**src/rtl/decim_pkg.sv**
```systemverilog
// Shared definitions for the decimation-chain sequencer: FSM state encoding and default widths.
package decim_pkg;

  localparam int DATA_WIDTH_DEF = 50;

  typedef enum logic [1:0] {
    ST_IDLE   = 2'd0,
    ST_FLUSH  = 2'd1,
    ST_SETTLE = 2'd2,
    ST_RUN    = 2'd3
  } state_e;

endpackage

```
**src/rtl/decim_sync_fifo.sv**
```systemverilog
// Small synchronous FIFO with flop storage. The head entry is driven straight from flops,
// so a push into an empty FIFO is visible on dout right after the pushing edge.
module decim_sync_fifo #(
  parameter int DATA_WIDTH = 50,
  parameter int DEPTH      = 8,
  localparam int AW        = $clog2(DEPTH),
  localparam int LW        = AW + 1
) (
  input  logic                  clk,
  input  logic                  rst,
  input  logic                  clr,
  input  logic                  push,
  input  logic                  pop,
  input  logic [DATA_WIDTH-1:0] din,
  output logic [DATA_WIDTH-1:0] dout,
  output logic                  full,
  output logic                  empty,
  output logic [LW-1:0]         level
);

  logic [DATA_WIDTH-1:0] mem_q [DEPTH];
  logic [AW-1:0]         wr_ptr_q, wr_ptr_d;
  logic [AW-1:0]         rd_ptr_q, rd_ptr_d;
  logic [LW-1:0]         level_q, level_d;
  logic                  pop_ok;
  logic                  push_ok;

  assign empty   = (level_q == '0);
  assign full    = (level_q == LW'(DEPTH));
  assign pop_ok  = pop & ~empty;
  // A push into a full FIFO still lands when the head leaves in the same cycle.
  assign push_ok = push & (~full | pop_ok);

  always_comb begin
    wr_ptr_d = wr_ptr_q;
    rd_ptr_d = rd_ptr_q;
    level_d  = level_q;
    if (clr) begin
      wr_ptr_d = '0;
      rd_ptr_d = '0;
      level_d  = '0;
    end else begin
      if (push_ok) wr_ptr_d = wr_ptr_q + AW'(1);
      if (pop_ok)  rd_ptr_d = rd_ptr_q + AW'(1);
      level_d = level_q + LW'(push_ok) - LW'(pop_ok);
    end
  end

  always_ff @(posedge clk) begin
    if (rst) begin
      wr_ptr_q <= '0;
      rd_ptr_q <= '0;
      level_q  <= '0;
      for (int i = 0; i < DEPTH; i++) mem_q[i] <= '0;
    end else begin
      wr_ptr_q <= wr_ptr_d;
      rd_ptr_q <= rd_ptr_d;
      level_q  <= level_d;
      if (push_ok && !clr) mem_q[wr_ptr_q] <= din;
    end
  end

  assign dout  = mem_q[rd_ptr_q];
  assign level = level_q;

endmodule

```
**src/rtl/decim_stream_ctrl.sv**
```systemverilog
// Sequencer for the decimation chain: holds it in reset (flush), discards warm-up samples
// (settle), then buffers chain output into a FIFO for a ready/valid consumer.
module decim_stream_ctrl
  import decim_pkg::*;
#(
  parameter int DATA_WIDTH     = DATA_WIDTH_DEF,
  parameter int FIFO_DEPTH     = 8,
  parameter int FLUSH_CYCLES   = 16,
  parameter int SETTLE_SAMPLES = 8,
  parameter int CNT_WIDTH      = 16
) (
  input  logic                        clk,
  input  logic                        rst,
  input  logic                        enable,
  input  logic                        mod_in_valid,
  output logic                        chain_rst_n,
  output logic                        chain_in_valid,
  input  logic                        chain_out_valid,
  input  logic [DATA_WIDTH-1:0]       chain_out_data,
  output logic                        out_valid,
  input  logic                        out_ready,
  output logic [DATA_WIDTH-1:0]       out_data,
  output logic [$clog2(FIFO_DEPTH):0] fifo_level,
  output logic                        overrun,
  input  logic                        clr_overrun,
  output logic [1:0]                  state,
  output logic [CNT_WIDTH-1:0]        sample_count
);

  localparam int FCW = $clog2(FLUSH_CYCLES + 1);
  localparam int SCW = $clog2(SETTLE_SAMPLES + 2);

  state_e               state_q, state_d;
  logic [FCW-1:0]       flush_cnt_q, flush_cnt_d;
  logic [SCW-1:0]       settle_cnt_q, settle_cnt_d;
  logic [CNT_WIDTH-1:0] sample_count_q, sample_count_d;
  logic                 overrun_q, overrun_d;
  logic                 chain_rst_n_q, chain_rst_n_d;

  logic fifo_full;
  logic fifo_empty;
  logic push_req;
  logic pop_req;
  logic push_accepted;
  logic push_dropped;
  logic run_entry;

  always_comb begin
    state_d      = state_q;
    flush_cnt_d  = flush_cnt_q;
    settle_cnt_d = settle_cnt_q;
    case (state_q)
      ST_IDLE: begin
        flush_cnt_d  = '0;
        settle_cnt_d = '0;
        if (enable) state_d = ST_FLUSH;
      end
      ST_FLUSH: begin
        if (flush_cnt_q == FCW'(FLUSH_CYCLES - 1)) begin
          flush_cnt_d  = '0;
          settle_cnt_d = '0;
          state_d      = (SETTLE_SAMPLES == 0) ? ST_RUN : ST_SETTLE;
        end else begin
          flush_cnt_d = flush_cnt_q + FCW'(1);
        end
      end
      ST_SETTLE: begin
        if (chain_out_valid) begin
          if (settle_cnt_q == SCW'(SETTLE_SAMPLES - 1)) begin
            settle_cnt_d = '0;
            state_d      = ST_RUN;
          end else begin
            settle_cnt_d = settle_cnt_q + SCW'(1);
          end
        end
      end
      default: ;
    endcase
    if (!enable) begin
      state_d      = ST_IDLE;
      flush_cnt_d  = '0;
      settle_cnt_d = '0;
    end
  end

  assign run_entry      = (state_d == ST_RUN) && (state_q != ST_RUN);
  assign chain_in_valid = mod_in_valid & ((state_q == ST_SETTLE) | (state_q == ST_RUN));
  // Registered from the next state so the chain sees a clean reset edge aligned with state.
  assign chain_rst_n_d  = (state_d == ST_SETTLE) || (state_d == ST_RUN);

  assign push_req      = enable & (state_q == ST_RUN) & chain_out_valid;
  assign pop_req       = out_ready & ~fifo_empty;
  assign push_accepted = push_req & (~fifo_full | pop_req);
  assign push_dropped  = push_req & fifo_full & ~pop_req;

  always_comb begin
    sample_count_d = sample_count_q;
    if (!enable || state_q == ST_IDLE || run_entry) sample_count_d = '0;
    else if (push_accepted) sample_count_d = sample_count_q + CNT_WIDTH'(1);
    overrun_d = overrun_q;
    if (clr_overrun)       overrun_d = 1'b0;
    else if (push_dropped) overrun_d = 1'b1;
  end

  always_ff @(posedge clk) begin
    if (rst) begin
      state_q        <= ST_IDLE;
      flush_cnt_q    <= '0;
      settle_cnt_q   <= '0;
      sample_count_q <= '0;
      overrun_q      <= 1'b0;
      chain_rst_n_q  <= 1'b0;
    end else begin
      state_q        <= state_d;
      flush_cnt_q    <= flush_cnt_d;
      settle_cnt_q   <= settle_cnt_d;
      sample_count_q <= sample_count_d;
      overrun_q      <= overrun_d;
      chain_rst_n_q  <= chain_rst_n_d;
    end
  end

  decim_sync_fifo #(
    .DATA_WIDTH (DATA_WIDTH),
    .DEPTH      (FIFO_DEPTH)
  ) u_fifo (
    .clk   (clk),
    .rst   (rst),
    .clr   (~enable),
    .push  (push_req),
    .pop   (out_ready),
    .din   (chain_out_data),
    .dout  (out_data),
    .full  (fifo_full),
    .empty (fifo_empty),
    .level (fifo_level)
  );

  assign out_valid    = ~fifo_empty;
  assign chain_rst_n  = chain_rst_n_q;
  assign overrun      = overrun_q;
  assign state        = state_q;
  assign sample_count = sample_count_q;

endmodule

```
**config.mk**
```make
export PLATFORM = asap7
export DESIGN_NAME = decim_stream_ctrl
export DESIGN_NICKNAME = d
export VERILOG_FILES = /design/src/rtl/decim_pkg.sv /design/src/rtl/decim_sync_fifo.sv /design/src/rtl/decim_stream_ctrl.sv
export SDC_FILE = /design/constraint.sdc
export NUM_CORES = 1
export LEC_CHECK = 0
export BUFFER_PORTS_ARGS = -buffer_cell BUFx2_ASAP7_75t_R
export CORE_ASPECT_RATIO = 1.25
export CORE_MARGIN = 2
export CORE_UTILIZATION = 55
export CORNER = WC
export CTS_CLUSTER_SIZE = 10
export DETAILED_ROUTE_END_ITERATION = 6
export HOLD_SLACK_MARGIN = 15.0
export PLACE_DENSITY = 0.75
export SETUP_SLACK_MARGIN = 5.0
export SKIP_CTS_REPAIR_TIMING = 1
export SYNTH_ARGS = -nofsm -noshare
export SYNTH_HDL_FRONTEND = slang
export SYNTH_SLANG_ARGS = --single-unit
```
**constraint.sdc**
```tcl
# times in ps, capacitances in fF
create_clock -name clk -period 810 [get_ports clk]
set_input_delay 40.5 -clock clk [delete_from_list [all_inputs] [get_ports clk]]
set_output_delay 40.5 -clock clk [all_outputs]
set_load 2 [all_outputs]
```
==> results of run 1 <==
## final timing paths
path                 startpoint                  end  slack, ps  depth (start not counted)
max                        flop         out_data[21]         25                          6
max reg2reg            state[1]      sample_count[0]        100                          6
min          chain_out_data[38]  u_fifo.mem_q[5][38]         23                          5
min reg2reg     settle_cnt_q[2]      settle_cnt_q[2]         83                          1
## critical path: cells and delay by family (launching register included)
kind / cells / cell delay, ps
flip-flops: 1 / 160
AO/OA/AOI/OAI: 2 / 114
buffers and inverters: 3 / 231
AND/OR/NAND/NOR: 1 / 52
## layer usage
layer / track usage, % / vias up / part of all wire, %
M7: 0 / - / 0
M6: 0 / 0 / 0
M5: 1.81 / 0 / 2.2
M4: 3.30 / 158 / 12
M3: 24.4 / 1782 / 51
M2: 25.3 / 13758 / 35
M1: - / 9391 / -
## state kept, by name (all words and copies together) (netlist names), named ones only
| register | count |
|---|---|
| settle_cnt_q | 4 |
| overrun | 1 |
| state | 2 |
| u_fifo.mem_q | 400 |
| u_fifo.rd_ptr_q | 3 |
| u_fifo.wr_ptr_q | 3 |
| u_fifo.level | 4 |
| flush_cnt_q | 5 |
| sample_count | 16 |
## cells by family (layout without fill, tap and decap cells)
family / Yosys count / in the layout / share of synthesized area, %
flip-flops: 441 / 441 / 39.2
XOR/XNOR: 5 / 5 / 0.245
AO/OA/AOI/OAI: 899 / 899 / 30.2
AND/OR/NAND/NOR: 771 / 771 / 21.1
buffers and inverters: 497 / 692 / 9.16
adder cells (fa/ha/maj): 1 / 1 / 0.0623
## Yosys cell counts, drive strengths merged
library cell	count
OA211	256
OR4	67
AOI211	54
OAI21	62
AO221	1
FA	1
OA21	109
INV	238
XOR2	1
NOR3	2
NAND3	1
AO211	1
AND4	6
AO22	50
NOR2	210
AND3	175
AO21	361
OR2	59
AND2	8
BUF	259
AND5	2
AOI21	4
DFFHQN	441
XNOR2	4
NAND2	167
OR5	2
OR3	72
AO31	1
## final cells by class
| type | instances | area [sq um] |
|---|---|---|
| inverter | 238 | 10.5 |
| clock buffer | 61 | 16.4 |
| timing repair buffer | 391 | 29.8 |
| sequential | 441 | 129 |
| fill | 3056 | 227 |
| multi-input combinational | 1676 | 169 |
| clock inverter | 2 | 0.467 |
| tap | 200 | 5.83 |
## power by group through the flow
stage	Combinational [mW]	Sequential, mW	Clock [mW]
finish	0.0409	0.513	0.534
global route	0.0424	0.513	0.553
CTS	0.0297	0.513	0.535
detailed placement	0.0297	0.527	0
global placement	0.0296	0.527	0
floorplan	0.0181	0.527	0
## through the flow
stage | worst slack, ps | hold slack, ps
after floorplan | 342 | 34.3
after global placement | 158 | 59.6
after detailed placement | 154 | 59.6
after CTS | 43.3 | -94.2
after global routing | 5.12 | 17.9
final | 24.6 | 23.1
==> impl_metrics.env, run 1 <==
export IMPL_final_util_pct=61.4
export IMPL_root_buffer="BUFx8"
export IMPL_nNetsFinal=2856
export IMPL_p_seq_share_pct=47.1
export IMPL_drc_errors=0
export IMPL_ys_top_cells_by_area="DFFHQNx1 39%, OA211x2 9.1%, AO21x1 7.0%, NOR2x1 5.6%, BUFx2 5.0%"
export IMPL_critPathKind="reg -> out"
export IMPL_avgSynthCellArea_sq_um=0.125
export IMPL_dp_hpwl_mm=4.53
export IMPL_slew_limit_headroom_pct=6.76
export IMPL_end_kind="primary output"
export IMPL_fin_crit_sh_pct=97.0
export IMPL_setup_viol=0
export IMPL_cts_max_level=2
export IMPL_start_kind="flop"
export IMPL_p_int_mw=0.856
export IMPL_clock_skew_ps=14.8
export IMPL_cts_sinks=441
export IMPL_dieArea_sq_um=808
export IMPL_port_buffers=132
export IMPL_die_height_microns=31.3
export IMPL_wl_m4_mm=1.00
export IMPL_yosysSeqAreaShare_pct=39.2
export IMPL_cap_violations=0
export IMPL_initial_core_util_pct=55.8
export IMPL_synth_cell_area_sq_um=328
export IMPL_fin_area_sq_um=361
export IMPL_via_per_inst=8.34
export IMPL_m2Wirelength_mm=2.80
export IMPL_syn_nets=2672
export IMPL_rsz0062_at_grt="false"
export IMPL_cts_buffers=50
export IMPL_first_pass_iters=5
export IMPL_ir_worst_vdd_mv=2.81
export IMPL_power_share_clock_pct=49.1
export IMPL_cp_cell_sequence="INVx4 -> BUFx5 -> OA211x2 -> OR3x1 -> OA21x2 -> BUFx2"
export IMPL_comb_power_share_pct=3.8
export IMPL_wl_m3_mm=4.11
export IMPL_num_antenna_cells=0
export IMPL_grt_max_degree=115
export IMPL_critPathMaxStageDelay_ps=160
export IMPL_status="complete, no violations"
export IMPL_critPathSlowestCell="DFFHQNx3"
export IMPL_max_freq_ghz=1.27
export IMPL_netSwitchingFraction_pct=20.9
export IMPL_postRouteAntennaNets=0
export IMPL_required_ps=770
export IMPL_routed_wl_mm=8.09
export IMPL_place_congestion=0.560
export IMPL_synth_distinct_cells=33
export IMPL_cp_max_fo=37
export IMPL_yosys_warnings=1
export IMPL_worstSkewPairLatency_ps=142
export IMPL_hold_path_class="in -> reg"
export IMPL_layout_common_cells="438 x DFFHQNx1, 368 x BUFx2, 261 x AO21x1"
export IMPL_avgRoutedWirePerCell_microns=2.69
export IMPL_fin_total_pwr_mw=1.09
export IMPL_hold_viol_final=0
export IMPL_first_iter_violations=582
export IMPL_syn_to_final_growth_pct=10.1
export IMPL_slew_viol_final=0
export IMPL_cts_max_path_buffers=3
export IMPL_core_area_sq_um=588
export IMPL_track_usage_pct=11.3
export IMPL_dpl_cell_area_sq_um=328
export IMPL_rows=100
export IMPL_powerDensity_nw_per_um2=3020
export IMPL_fin_crit_ps=785
export IMPL_vias=25089
export IMPL_cp_arrival_ps=745
export IMPL_dp_cells=2730
export IMPL_synth_top_area_share_pct=39.2
export IMPL_worst_pin_slew_ps=298
export IMPL_drive_gt1_share_pct=37.4
export IMPL_leakagePower_nw=5430
export IMPL_grt_pass1_wl_mm=12.0
export IMPL_clk_pin_slew_ps=16
export IMPL_grt_pass1_vias=21992
export IMPL_yosysTopAreaCell="DFFHQNx1"
export IMPL_power_switching_mw=0.227
export IMPL_fin_setup_tns_ps=0
export IMPL_pin_count=133
export IMPL_fin_cells=3009
export IMPL_grt_overflow=0
export IMPL_cts_tree="built"
export IMPL_yosys_register_bits=441
export IMPL_syn_inst=2614
export IMPL_die_w_microns=25.8
export IMPL_layout_commonest_cell="DFFHQNx1"
Power figures use the tool's default switching activity.
==> run 2: changes to the inputs <==
ABC_AREA = 1   (was default)
==> impl_metrics.env, run 2 <==
export IMPL_status="complete, no violations"
export IMPL_async_flop_share_pct=0
export IMPL_drive_gt1_share_pct=22.6
export IMPL_layout_commonest_cell="AO21x1"
export IMPL_p_int_mw=0.885
export IMPL_grt_pass1_vias=20312
export IMPL_syn_nets=2537
export IMPL_fin_area_sq_um=353
export IMPL_worst_pin_slew_ps=263
export IMPL_dpl_cell_area_sq_um=320
export IMPL_synth_top_area_share_pct=40.8
export IMPL_postRouteAntennaNets=0
export IMPL_via_per_inst=7.68
export IMPL_p_seq_share_pct=45.4
export IMPL_grt_max_degree=97
export IMPL_critPathKind="reg -> out"
export IMPL_comb_power_share_pct=6.7
export IMPL_ir_worst_vdd_mv=2.20
export IMPL_cts_max_path_buffers=3
export IMPL_first_pass_iters=4
export IMPL_fin_crit_ps=752
export IMPL_fillCellCount=2841
export IMPL_setup_slack_ps=57.5
export IMPL_slew_limit_headroom_pct=17.7
export IMPL_die_height_microns=30.8
export IMPL_cts_tree="built"
export IMPL_hold_viol_final=0
export IMPL_powerDensity_nw_per_um2=3230
export IMPL_yosysMostFrequentCell="AO21x1"
export IMPL_dp_hpwl_mm=4.59
export IMPL_fin_crit_sh_pct=92.9
export IMPL_hold_path_class="in -> reg"
export IMPL_vias=22619
export IMPL_die_w_microns=25.4
export IMPL_place_ws_ps=140
export IMPL_synth_top_cells_by_count="616 x AO21x1, 441 x DFFHQNx1, 303 x INVx1"
export IMPL_yosysSeqAreaShare_pct=40.8
export IMPL_final_util_pct=62.5
export IMPL_grt_overflow=0
export IMPL_slew_viol_final=0
export IMPL_yosys_warnings=1
export IMPL_syn_to_final_growth_pct=12.0
export IMPL_syn_inst=2479
export IMPL_rsz0062_at_grt="false"
export IMPL_power_switching_mw=0.249
export IMPL_max_freq_ghz=1.33
export IMPL_synth_flop_cell="DFFHQNx1"
export IMPL_port_buffers=132
export IMPL_avgRoutedWirePerCell_microns=2.54
export IMPL_track_usage_pct=10.9
export IMPL_dieArea_sq_um=781
export IMPL_dp_cells=2668
export IMPL_grt_pass1_wl_mm=11.0
export IMPL_clk_pin_slew_ps=16
export IMPL_yosys_register_bits=441
export IMPL_root_buffer="BUFx8"
export IMPL_worstSkewPairLatency_ps=141
export IMPL_netSwitchingFraction_pct=21.8
export IMPL_fin_cells=2946
export IMPL_end_kind="primary output"
export IMPL_power_share_clock_pct=47.9
export IMPL_leakagePower_nw=5040
export IMPL_avgSynthCellArea_sq_um=0.127
export IMPL_layout_common_cells="612 x AO21x1, 438 x DFFHQNx1, 368 x BUFx2"
export IMPL_ys_top_cells_by_area="DFFHQNx1 41%, AO21x1 17%, OAI21x1 9.7%, NAND3x1 7.7%, NOR2x1 6.4%"
export IMPL_core_area_sq_um=564
export IMPL_initial_core_util_pct=55.8
export IMPL_cts_max_level=2
export IMPL_cp_max_fo=52
export IMPL_synth_cell_area_sq_um=315
export IMPL_routed_wl_mm=7.48
export IMPL_fin_setup_tns_ps=0
export IMPL_regMostFlops="u_fifo.mem_q"
export IMPL_cap_violations=0
export IMPL_cts_sinks=441
export IMPL_num_antenna_cells=0
export IMPL_required_ps=770
export IMPL_setup_viol=0
export IMPL_place_congestion=0.575
export IMPL_pin_count=133
export IMPL_nNetsFinal=2796
export IMPL_rows=98
export IMPL_clock_skew_ps=15.0
export IMPL_cts_buffers=50
export IMPL_yosysTopAreaCell="DFFHQNx1"
export IMPL_largest_reg_flops=400
export IMPL_drc_errors=0
export IMPL_start_kind="flop"
export IMPL_synth_distinct_cells=33
export IMPL_first_iter_violations=399
export IMPL_cp_arrival_ps=712
[run 2: cell types whose count changed in the layout (fill, tap and decap cells not counted), moves of 52 or more]
cell,delta
NAND3x1,+151
AND3x1,-157
AO21x1,+351
OA211x2,-255
OR4x1,-65
AND2x2,+61
AO21x2,-96
NAND2x1,-135
OR2x2,-58
OAI21x1,+199
INVx1,+65
AOI211x1,-52
[run 2: path summary, 6_finish.rpt]
path                                          start                  end  slack (ps)  depth (start not counted)
worst max-delay path                           flop         out_data[21]          58                          7
worst min-delay path             chain_out_data[41]  u_fifo.mem_q[6][41]          17                          5
worst max register to register             state[1]  u_fifo.mem_q[0][20]         100                         10
worst min register to register  u_fifo.mem_q[2][29]  u_fifo.mem_q[2][29]          76                          1
[run 2: through the flow]
step | hold WS, ps | power, mW
2_1_floorplan | 33.5 | 0.577
3_3_place_gp | 57.7 | 0.594
3_5_place_dp | 58.6 | 0.595
4_1_cts | -93.9 | 1.13
5_1_grt | 15.3 | 1.16
6_report | 17.4 | 1.14
[run 2: critical path: stages, from the launching register on]
cell and delay (ps):
DFFHQNx3 171, INVx4 74, BUFx6f 86, BUFx5 77, AO21x1 40, AO21x1 32
OAI21x1 19, BUFx2 45
[run 2: layout make-up]
cell class                      count  area [sq um]  area share, %
Timing Repair Buffer              400          30.9           8.76
Inverter                          307          13.8           3.92
Multi-Input combinational cell   1538           156           44.3
Tap cell                          196          5.72           1.62
Clock inverter                      1         0.321         0.0910
Sequential cell                   441           129           36.5
Clock buffer                       63          17.0           4.82
[run 2: layer usage]
metal | vias to the layer above | routed length [microns] | GRT usage (%) | part of all wire, %
M1 | 8663 | - | - | -
M2 | 12289 | 2570 | 24.0 | 34
M3 | 1521 | 3860 | 23.6 | 52
M4 | 146 | 902 | 3.06 | 12
M5 | 0 | 148 | 1.81 | 2.0
M6 | 0 | 0 | 0 | 0
M7 | - | 0 | 0 | 0
[run 2: cells by family (layout without fill, tap and decap cells)]
group                      after synthesis  in the layout  share of synthesized area (%)
AOI/OAI and AO/OA                      961            961                           29.7
and+or+nand+nor                        570            570                           19.6
buffers and inverters                  500            771                           9.57
DFF                                    441            441                           40.8
xor gates and xnor gates                 6              6                          0.306
adders and majority gates                1              1                         0.0648
[run 2: power groups by stage]
stage / clock (mW) / sequential (mW) / combinational [mW]
after detailed placement: 0 / 0.530 / 0.0646
after global placement: 0 / 0.530 / 0.0640
after floorplan: 0 / 0.529 / 0.0482
final: 0.545 / 0.517 / 0.0766
after CTS: 0.546 / 0.517 / 0.0648
after global routing: 0.564 / 0.516 / 0.0797
==> run 3: changes to the inputs <==
MAX_ROUTING_LAYER = M5   (was default)
==> impl_metrics.env, run 3 (synthesis gave the netlist of run 2 again) <==
export IMPL_cp_cell_sequence="INVx4 -> BUFx6f -> AO21x1 -> AO21x1 -> AO21x1 -> OAI21x1 -> BUFx2"
export IMPL_rsz0062_at_grt="false"
export IMPL_violations="max-slew violations"
export IMPL_place_congestion=0.626
export IMPL_hold_start="out_ready"
export IMPL_wl_m4_microns=836
export IMPL_pin_count=133
export IMPL_cts_buffers=50
export IMPL_final_util_pct=62.4
export IMPL_status="complete, but fails checks"
export IMPL_num_antenna_cells=0
export IMPL_leakagePower_nw=5020
export IMPL_reg2reg_from="state[1]"
export IMPL_place_ws_ps=146
export IMPL_largest_reg_flops=400
export IMPL_regMostFlops="u_fifo.mem_q"
export IMPL_fin_total_pwr_mw=1.13
export IMPL_root_buffer="BUFx8"
export IMPL_required_ps=770
export IMPL_worst_pin_slew_ps=337
export IMPL_clock_skew_ps=15.2
export IMPL_m2Wirelength_mm=2.63
export IMPL_setup_slack_ps=39.0
export IMPL_hold_viol_final=0
export IMPL_avgRoutedWirePerCell_microns=2.51
export IMPL_cap_violations=0
export IMPL_cts_max_level=2
export IMPL_grt_overflow=0
export IMPL_drc_errors=0
export IMPL_postRouteAntennaNets=0
export IMPL_fin_crit_sh_pct=95.2
export IMPL_track_usage_pct=14.0
export IMPL_first_pass_iters=6
export IMPL_nNetsFinal=2793
export IMPL_vias=22581
export IMPL_core_area_sq_um=564
export IMPL_hold_path_class="in -> reg"
export IMPL_fin_crit_ps=771
export IMPL_dieArea_sq_um=781
export IMPL_grt_max_degree=97
export IMPL_critPathSlowestCell="DFFHQNx3"
export IMPL_dpl_cell_area_sq_um=319
export IMPL_setup_viol=0
export IMPL_cpLargestDelayFamily="buffers and inverters"
export IMPL_routed_wl_mm=7.39
export IMPL_die_w_microns=25.4
export IMPL_cts_sinks=441
export IMPL_critPathKind="reg -> out"
export IMPL_max_freq_ghz=1.30
export IMPL_die_height_microns=30.8
export IMPL_slew_viol_final=40
export IMPL_slew_limit_headroom_pct=-5.32
export IMPL_fin_cells=2942
export IMPL_syn_to_final_growth_pct=11.9
export IMPL_rows=98
export IMPL_drive_gt1_share_pct=22.5
export IMPL_end_kind="primary output"
export IMPL_powerDensity_nw_per_um2=3220
export IMPL_dp_cells=2663
export IMPL_initial_core_util_pct=55.8
export IMPL_via_per_inst=7.68
export IMPL_cts_max_path_buffers=3
export IMPL_path_common_cell="AO21x1"
export IMPL_grt_pass1_vias=19966
export IMPL_start_kind="flop"
export IMPL_critPathMaxStageDelay_ps=178
export IMPL_worstSkewPairLatency_ps=144
export IMPL_ir_worst_vdd_mv=2.61
export IMPL_cts_tree="built"
export IMPL_layout_commonest_cell="AO21x1"
export IMPL_first_iter_violations=455
export IMPL_wl_m3_mm=3.79
export IMPL_port_buffers=132
export IMPL_clk_pin_slew_ps=17
export IMPL_layout_common_cells="612 x AO21x1, 438 x DFFHQNx1, 371 x BUFx2"
export IMPL_fin_setup_tns_ps=0
export IMPL_cp_max_fo=65
export IMPL_whs_ps=23.5
export IMPL_grt_pass1_wl_mm=10.9
export IMPL_dp_hpwl_mm=4.53
export IMPL_crit_buf_inv=3
export IMPL_fin_area_sq_um=352
export IMPL_cp_arrival_ps=730
export IMPL_dr_max_layer_used="M5"
[run 3: cell types whose count changed in the layout (fill, tap and decap cells not counted)]
cell | before | now
BUFx3 | 20 | 10
BUFx2 | 368 | 371
BUFx16f | 48 | 46
BUFx5 | 6 | 8
BUFx6f | 16 | 17
CKINVDCx16 | 0 | 1
INVx8 | 0 | 1
[run 3: area by class of cell]
type                    instances  area [sq um]
clock inverters                 3         0.904
inverters                     307          13.8
fillers                      2872           212
well taps                     196          5.72
clock buffers                  60          16.3
multi-input cells            1538           156
flip-flops and latches        441           129
repair buffers                397          30.7
[run 3: metal layers]
metal	track usage [%]	vias to the layer above
M1	-	8656
M2	23.9	12413
M3	23.1	1383
M4	3.27	129
M5	1.89	0
M6	-	0
M7	-	-
[run 3: tightest hold or removal path: stages]
cell and delay (ps):
BUFx2 19, BUFx2 24, OR2x2 28, OR4x1 26, AOI211x1 21, BUFx2 27
[run 3: power breakdown]
group | leakage, nW | switching (mW) | internal [mW]
logic | 3550 | 0.0447 | 0.0275
clock network | 361 | 0.206 | 0.334
registers | 1110 | 0.00244 | 0.514
total | 5020 | 0.253 | 0.875
[run 3: final timing paths]
| check | endpoint | slack (ps) | cells after the start |
|---|---|---|---|
| min reg2reg | u_fifo.mem_q[2][44] | 75 | 1 |
| min | overrun | 24 | 6 |
| max reg2reg | u_fifo.mem_q[2][49] | 78 | 10 |
| max | out_data[3] | 39 | 7 |
